--- config.mk ---
export PLATFORM = asap7
export DESIGN_NAME = train_seq_ctrl
export DESIGN_NICKNAME = d
export VERILOG_FILES = /design/src/rtl/train_seq_ctrl.sv
export SDC_FILE = /design/constraint.sdc
export NUM_CORES = 1
export LEC_CHECK = 0
export BUFFER_PORTS_ARGS = -buffer_cell BUFx3_ASAP7_75t_R
export CAP_MARGIN = 10
export CELL_PAD_IN_SITES_DETAIL_PLACEMENT = 1
export CELL_PAD_IN_SITES_GLOBAL_PLACEMENT = 2
export CORE_ASPECT_RATIO = 0.75
export CORE_MARGIN = 2
export CORE_UTILIZATION = 25
export CORNER = TC
export DETAILED_ROUTE_END_ITERATION = 16
export HOLD_SLACK_MARGIN = 3.0
export PLACE_DENSITY = 0.66
export REMOVE_ABC_BUFFERS = 1
export SYNTH_ARGS = -nofsm -noshare
export SYNTH_HDL_FRONTEND = slang
export SYNTH_SLANG_ARGS = --single-unit
--- constraint.sdc ---
# times in ps, capacitances in fF
create_clock -name clk -period 379 [get_ports clk]
set_input_delay 75.8 -clock clk [delete_from_list [all_inputs] [get_ports clk]]
set_output_delay 75.8 -clock clk [all_outputs]
set_load 0.5 [all_outputs]
--- src/rtl/train_seq_ctrl.sv ---
// Purpose : training-sample sequencer; steps ROM address per sample, offers each
//           sample to the NN datapath, waits for backprop done, repeats max_epoch epochs.
// Latency : all outputs registered; sample data valid one cycle after FETCH;
//           minimum 4 cycles per sample.
// Backpressure: sample_valid and rd_en hold (addr stable) until sample_ready;
//               rd_en then stays high through WAIT until nn_done.
// Ports:
//   clk, rst_n         clock, asynchronous active-low reset
//   start, abort       rising-edge training start; synchronous abort to IDLE
//   max_epoch          epoch count, latched on start
//   sample_ready       datapath accepts the offered sample
//   nn_done            one-cycle pulse, backprop for current sample finished
//   rd_en, addr        shared ROM read enable / sample index
//   sample_valid       sample offered to datapath
//   epoch_cnt          completed epochs
//   busy, done         training in progress / finished
module train_seq_ctrl #(
  parameter int AWIDTH  = 4,
  parameter int NSAMPLE = 4,
  parameter int EPOCH_W = 16
) (
  input  logic               clk,
  input  logic               rst_n,
  input  logic               start,
  input  logic               abort,
  input  logic [EPOCH_W-1:0] max_epoch,
  input  logic               sample_ready,
  input  logic               nn_done,
  output logic               rd_en,
  output logic [AWIDTH-1:0]  addr,
  output logic               sample_valid,
  output logic [EPOCH_W-1:0] epoch_cnt,
  output logic               busy,
  output logic               done
);

  typedef enum logic [2:0] {
    S_IDLE  = 3'd0,
    S_FETCH = 3'd1,
    S_VALID = 3'd2,
    S_WAIT  = 3'd3,
    S_NEXT  = 3'd4,
    S_DONE  = 3'd5
  } state_t;

  localparam logic [AWIDTH-1:0] LAST_ADDR = AWIDTH'(NSAMPLE - 1);

  state_t               state, state_nx;
  logic                 start_d;
  logic [EPOCH_W-1:0]   max_lat, max_nx;
  logic [AWIDTH-1:0]    addr_nx;
  logic [EPOCH_W-1:0]   epoch_nx;
  logic [EPOCH_W-1:0]   epoch_inc;

  assign epoch_inc = epoch_cnt + EPOCH_W'(1);

  always_comb begin
    state_nx = state;
    addr_nx  = addr;
    epoch_nx = epoch_cnt;
    max_nx   = max_lat;
    if (abort) begin
      // epoch_cnt deliberately kept so software can see how far training got
      state_nx = S_IDLE;
      addr_nx  = '0;
    end else begin
      case (state)
        S_IDLE: begin
          if (start && !start_d) begin
            max_nx   = max_epoch;
            epoch_nx = '0;
            addr_nx  = '0;
            state_nx = (max_epoch == '0) ? S_DONE : S_FETCH;
          end
        end
        S_FETCH: state_nx = S_VALID;
        // nn_done is not looked at here: a stray pulse before acceptance is ignored
        S_VALID: if (sample_ready) state_nx = S_WAIT;
        S_WAIT:  if (nn_done) state_nx = S_NEXT;
        S_NEXT: begin
          // address/epoch advance on leaving NEXT, so addr still names the
          // finished sample while rd_en is low
          if (addr == LAST_ADDR) begin
            addr_nx  = '0;
            epoch_nx = epoch_inc;
            state_nx = (epoch_inc == max_lat) ? S_DONE : S_FETCH;
          end else begin
            addr_nx  = addr + AWIDTH'(1);
            state_nx = S_FETCH;
          end
        end
        S_DONE:  if (!start) state_nx = S_IDLE;
        default: state_nx = S_IDLE;
      endcase
    end
  end

  always_ff @(posedge clk or negedge rst_n) begin
    if (!rst_n) begin
      state        <= S_IDLE;
      start_d      <= 1'b0;
      max_lat      <= '0;
      addr         <= '0;
      epoch_cnt    <= '0;
      rd_en        <= 1'b0;
      sample_valid <= 1'b0;
      busy         <= 1'b0;
      done         <= 1'b0;
    end else begin
      state        <= state_nx;
      // start_d tracks start in every state, so a level held across DONE->IDLE
      // is never seen as a new rising edge
      start_d      <= start;
      max_lat      <= max_nx;
      addr         <= addr_nx;
      epoch_cnt    <= epoch_nx;
      // ROM tri-states when rd_en is low, so it spans FETCH through WAIT
      rd_en        <= (state_nx == S_FETCH) || (state_nx == S_VALID) ||
                      (state_nx == S_WAIT);
      sample_valid <= (state_nx == S_VALID);
      busy         <= (state_nx != S_IDLE) && (state_nx != S_DONE);
      done         <= (state_nx == S_DONE);
    end
  end

endmodule
==> results.cfg, run 1 <==
[timing]
hold_violations = 0
finClkSkew_ps = 4.490
period_share = 0.9642
rsz0062_at_grt = false
tightest_slew_ps = 149.9
fin_setup_tns_ps = 0
period_needed_ps = 365.4
setup_viol = 0
maxSlewViolCount = 0
fmax_mhz = 2737
maxSlewHeadroom = 0.5315

[setup_path]
worst_ep_arrival_time_ps = 409
crit_path_end_kind = register
worst_ep_required_time_ps = 423
regToRegEndpoint = done$_DFF_PN0_
reg2regPathDepth = 7
rrSetupSlack_ps = 14
critical_path_class = reg -> reg
r2r-start = epoch_cnt[5]$_DFFE_PN0P_
startpoint_type = register
crit_fanout = 7

[die]
num_rows = 40
die_w_um = 18.77
die_area_sq_um = 282.9
die_h_um = 15.08
boundaryPins = 46
start_util = 0.2578
core_sq_um = 158.6

[status]
outcome = complete, no violations

[worst_hold_path]
hold_end = start_d$_DFF_PN0_
hp-class = in -> reg
min_path_cells = 1
hp-start = start

[routing]
m2_length_um = 487
dr.pass1.iters = 3
dr_wl_m3_um = 415
routed_wl_um = 1004
viasPerCell = 6.286
vias = 3011
wire_per_inst_um = 2.096
drtIter0Drc = 58
antenna_left = 0
wl_m4_um = 80
drc = 0

[synth]
synth_comb_area_leader = simple AND/OR/NAND/NOR gates
synthSimpleGateAreaFrac = 0.2189
ys_ff_latch = 44
synth_top_area_cell = DFFASRHQNx1
synth_area_sq_um = 40.90
synth_top_area_frac = 0.4078
yosysWarnings = 1
synth.area.top_cells = DFFASRHQNx1 41%, XNOR2x2 9.0%, AO21x1 7.7%, NOR2x1 5.6%, INVx1 4.0%
synth_compound_area_frac = 0.1939
async_flop_share = 1.000
synth_seq_area_share = 0.4078
syn_area_per_cell_sq_um = 0.1386
ys_types = 33
synthAdderAreaFrac = 0
syn_inst = 295
synthFlopType = DFFASRHQNx1
yosys.area_share.xor_xnor = 0.1020

[pwr]
switching_share = 0.3386
seqPwrFrac = 0.366
p_switching_mw = 0.1359
power.density_mw_per_mm2 = 7925
peakVddDrop_uv = 1946
leakagePower_nw = 38.34
power_frac_comb = 0.422
p_int_mw = 0.2655
power_frac_clock = 0.211

[cts]
cts-hold-fix-buffers = 0
cts_root_buf = BUFx4
path_clk_slew_ps = 27
cts_resized = 0
clk-insertion-delay-late_ps = 59
cts.sinks = 44
post-cts-setup-buffers = 0
h-tree-depth = 2
cts_max_path_buffers = 2
cts_made_buffers = 5
cts_tree = built

[layout]
nets = 420
diodes = 0
design_area_sq_um = 50.65
n_fill_cell = 920
syn_to_final_growth_pct = 23.85
layout-drive-gt1-share = 0.3559

[grt]
overflow = 0
grt_max_degree = 45
grt.busiest_layer = M2
grt_usage = 0.04417
grt_pass1_wl_um = 1562
use_m3 = 0.07354
grtUsagem4 = 0.02051
first_global_vias = 2839
grt_use_m2 = 0.1135

[placed_design]
dp_hpwl_um = 798.9
placed_area_sq_um = 49.79
gp_congestion = 0.5353
io_buffers = 45

[job]
maxCapViolations = 0
==> cell usage after synthesis (all sizes together) (8+ instances only) <==
library cell	n
AND3	13
INV	37
OR3	9
NOR2	26
OR4	12
OAI21	12
NAND2	8
AO21	36
DFFASRHQN	44
OR2	8
OA21	15
XNOR2	23
BUF	17
==> power groups by stage <==
stage                     sequential (mW)  clock [mW]  combinational, mW
after CTS                           0.147      0.0876              0.172
final                               0.147      0.0848              0.170
after global routing                0.149      0.0921              0.180
after floorplan                     0.158           0              0.114
after global placement              0.150           0              0.171
after detailed placement            0.150           0              0.171
==> worst max-delay path by stage <==
stage,startpoint,endpoint,cells past startpoint
final,epoch_cnt[5]$_DFFE_PN0P_,done$_DFF_PN0_,7
after detailed placement,max_epoch[8],done$_DFF_PN0_,8
after global placement,max_epoch[8],done$_DFF_PN0_,8
after CTS,epoch_cnt[5]$_DFFE_PN0P_,done$_DFF_PN0_,7
after global routing,epoch_cnt[5]$_DFFE_PN0P_,done$_DFF_PN0_,7
after floorplan,epoch_cnt[2]$_DFFE_PN0P_,done$_DFF_PN0_,7
==> registers in the layout (all words and copies together) (netlist names) <==
signal	cells
sample_valid	1
addr	4
start_d	1
done	1
busy	1
rd_en	1
max_lat	16
state	3
epoch_cnt	16
==> kinds of logic (layout without fill, tap and decap cells) <==
kind of cell,Yosys count,after routing
compound gates,76,76
xor+xnor,26,26
simple gates,94,94
flops,44,44
other cells,1,44
buf+inv,54,115
==> area by class of cell <==
| class | instances | area [sq um] | share of cell area |
|---|---|---|---|
| multi-input cells | 196 | 21.05 | 0.4157 |
| well taps | 80 | 2.333 | 0.04606 |
| flip-flops and latches | 44 | 16.68 | 0.3293 |
| repair buffers | 70 | 6.182 | 0.1220 |
| inverters | 37 | 1.618 | 0.03195 |
| tie cells | 44 | 1.925 | 0.03800 |
| clock inverters | 2 | 0.1750 | 0.003454 |
| clock buffers | 6 | 0.6853 | 0.01353 |
==> cells in the final DEF, fill, tap and decap left out, types with 2 or more instances in the layout <==
cell type / Yosys / final
OR5x1: 4 / 4
AND2x2: 6 / 6
OAI21x1: 12 / 12
AO32x1: 2 / 2
OAI22x1: 2 / 2
XNOR2x2: 23 / 23
OA211x2: 3 / 3
AO21x1: 36 / 36
AND3x1: 12 / 12
OR3x1: 9 / 9
OA31x2: 2 / 2
INVx1: 37 / 37
OR4x1: 10 / 10
OR2x2: 8 / 8
AND4x1: 4 / 4
NOR2x1: 26 / 26
AND5x1: 2 / 2
DFFASRHQNx1: 44 / 44
XOR2x2: 3 / 3
TIEHIx1: 1 / 44
BUFx3: 0 / 69
OR4x2: 2 / 2
OA21x2: 15 / 15
BUFx4: 0 / 5
NAND2x1: 8 / 8
==> critical path: stages, from the launching register on <==
cell and delay (ps):
DFFASRHQNx1 66, OR4x2 61, OR4x2 62, AO221x1 39
OAI21x1 10, AND5x2 47, OA21x2 31, AND3x2 29
==> metal layers <==
layer	share of wire	up-vias
M1	-	1158
M2	0.49	1712
M3	0.41	115
M4	0.080	26
M5	0.021	0
M6	0	0
M7	0	-
==> per-stage QoR <==
step	utilization	std cells	setup slack, ps	hold WS, ps	power (mW)
floorplan	-	321	3.954	54.64	0.2715
global placement	0.3139	471	18.77	70.45	0.3207
detailed placement	0.3139	471	17.95	70.09	0.3219
CTS	0.3193	479	14.34	13.38	0.4068
global route	0.3193	479	5.829	10.40	0.4209
finish	0.3193	479	13.58	15.44	0.4014
(Power assumes the default switching activity.)
==> run 2, diff against run 1 <==
--- a/config.mk
+++ b/config.mk
@@ -17,4 +17,5 @@
 export HOLD_SLACK_MARGIN = 3.0
 export PLACE_DENSITY = 0.66
+export RECOVER_POWER = 50
 export REMOVE_ABC_BUFFERS = 1
 export SYNTH_ARGS = -nofsm -noshare
==> constraint.sdc (replaced) <==
# times in ps, capacitances in fF
create_clock -name clk -period 379 [get_ports clk]
set_input_delay 0 -clock clk [delete_from_list [all_inputs] [get_ports clk]]
set_output_delay 0 -clock clk [all_outputs]
set_load 0.5 [all_outputs]
==> run 2 against run 1 <==
Effect of this change: core utilization up 2.5 points; maximum frequency about the same; largest power group unchanged; cell area up 7.7%; first-iteration DRC count down 3.4%; combinational power up 10%; sequential cell count unchanged; die area unchanged; cell count up 12%; count of clock-buffer cells in the layout unchanged; critical path depth unchanged; sequential share of layout area down 2.4 points; non-clock buffer count up 57.
==> results.cfg, run 2 (same netlist as run 1, synthesis figures left out) <==
[pwr]
p_switching_mw = 0.1394
leakagePower_nw = 41.38
peakVddDrop_uv = 1976
power_frac_clock = 0.205
power.density_mw_per_mm2 = 7675
seqPwrFrac = 0.350
power_frac_comb = 0.446
p_int_mw = 0.2793
switching_share = 0.3329

[layout]
syn_to_final_growth_pct = 33.40
reg_top3 = epoch_cnt x16, max_lat x16, addr x4
layout-drive-gt1-share = 0.4364
mostFrequentLayoutCells = 71 x BUFx2, 56 x BUFx3, 44 x DFFASRHQNx1, 44 x TIEHIx1, 37 x INVx1
n_fill_cell = 961
nets = 477
diodes = 0
final_common_cell = BUFx2

[timing]
fmax_mhz = 2735
setup_viol = 0
period_share = 0.9647
fin_setup_tns_ps = 0
finClkSkew_ps = 4.085
tightest_slew_ps = 206.9
hold_violations = 0
period_needed_ps = 365.6
layout_setup_ws_ps = 13.37
maxSlewViolCount = 0
rsz0062_at_grt = false
maxSlewHeadroom = 0.3534

[die]
boundaryPins = 46
num_rows = 40
die_area_sq_um = 282.9
die_h_um = 15.08
core_sq_um = 158.6
start_util = 0.2578
die_w_um = 18.77

[placed_design]
io_buffers = 45
pre_cts_ws_ps = 18.49
gp_congestion = 0.5340
dp_hpwl_um = 800.6

[setup_path]
setup.worst_path.start = epoch_cnt[5]$_DFFE_PN0P_
critical_path_class = reg -> reg
worst_ep_required_time_ps = 421
crit_path_end_kind = register
reg2regPathDepth = 7
worst_ep_arrival_time_ps = 407
r2r-start = epoch_cnt[5]$_DFFE_PN0P_
crit_fanout = 7
startpoint_type = register

[cts]
cts.sinks = 44
cts_tree = built
post-cts-setup-buffers = 0
cts_root_buf = BUFx4
cts_max_path_buffers = 2
path_clk_slew_ps = 28
cts_resized = 0
h-tree-depth = 2
cts-hold-fix-buffers = 59
cts_made_buffers = 5
clk-insertion-delay-late_ps = 59

[grt]
grt_pass1_wl_um = 1625
grt_usage = 0.04515
overflow = 0
first_global_vias = 3108
grt_max_degree = 45

[routing]
vias = 3246
viasPerCell = 6.056
antenna_left = 0
wire_per_inst_um = 1.938
routed_wl_um = 1039
drtIter0Drc = 56
drc = 0
dr.pass1.iters = 2

[worst_hold_path]
hp-class = in -> async

[status]
outcome = complete, no violations

[job]
maxCapViolations = 0
[run 2: cell count changes in the layout (fill, tap and decap cells not counted), sizes merged]
| cell | delta |
|---|---|
| BUF | +57 |
[run 2: worst max-delay path, cell delays in order, from the launching register on]
cell and delay [ps]:
DFFASRHQNx1 64, OR4x2 59, OR5x1 64, XNOR2x2 35
AND3x1 27, AND5x2 37, OA21x2 31, AND3x2 29
[run 2: power by group through the flow]
stage | clock [mW] | combinational, mW | sequential [mW]
2_1_floorplan | 0 | 0.114 | 0.158
3_3_place_gp | 0 | 0.171 | 0.150
3_5_place_dp | 0 | 0.172 | 0.150
4_1_cts | 0.0875 | 0.190 | 0.147
5_1_grt | 0.0918 | 0.197 | 0.148
6_report | 0.0857 | 0.187 | 0.146
[run 2: worst paths after layout]
| path | to | slack [ps] |
|---|---|---|
| worst max-delay path | done$_DFF_PN0_ | 13 |
| worst min-delay path | sample_valid$_DFF_PN0_ | 3 |
| worst max register to register | done$_DFF_PN0_ | 13 |
| worst min register to register | addr[3]$_DFFE_PN0P_ | 71 |
| max in group asynchronous | epoch_cnt[1]$_DFFE_PN0P_ | 329 |
| min in group clk | max_lat[0]$_DFFE_PN0P_ | 6 |
[run 2: through the flow]
| stage | utilization | total power, mW | hold WS, ps | cells | cell area, sq um |
|---|---|---|---|---|---|
| after global placement | 0.3124 | 0.3203 | 7.533 | 469 | 49.56 |
| after CTS | 0.3450 | 0.4244 | 4.457 | 536 | 54.73 |
| final | 0.3439 | 0.4187 | 3.310 | 536 | 54.56 |
| after detailed placement | 0.3124 | 0.3215 | 7.690 | 469 | 49.56 |
| after floorplan | - | 0.2715 | -21.16 | 321 | 41.28 |
| after global routing | 0.3439 | 0.4368 | 4.150 | 536 | 54.56 |
[run 2: routing by layer]
metal	track usage	up-vias	routed length (um)
M7	0	-	0
M6	0	0	0
M5	0.007972	0	16
M4	0.02079	27	90
M3	0.07947	136	451
M2	0.1133	1811	479
M1	-	1272	-
[run 2: final cells by class]
| cell class | instances | area (sq um) | area share |
|---|---|---|---|
| Multi-Input combinational cell | 196 | 21.05 | 0.3859 |
| Clock buffer | 6 | 0.7144 | 0.01309 |
| Timing Repair Buffer | 127 | 10.07 | 0.1847 |
| Tie cell | 44 | 1.925 | 0.03528 |
| Tap cell | 80 | 2.333 | 0.04276 |
| Clock inverter | 2 | 0.1604 | 0.002940 |
| Inverter | 37 | 1.618 | 0.02966 |
| Sequential cell | 44 | 16.68 | 0.3057 |
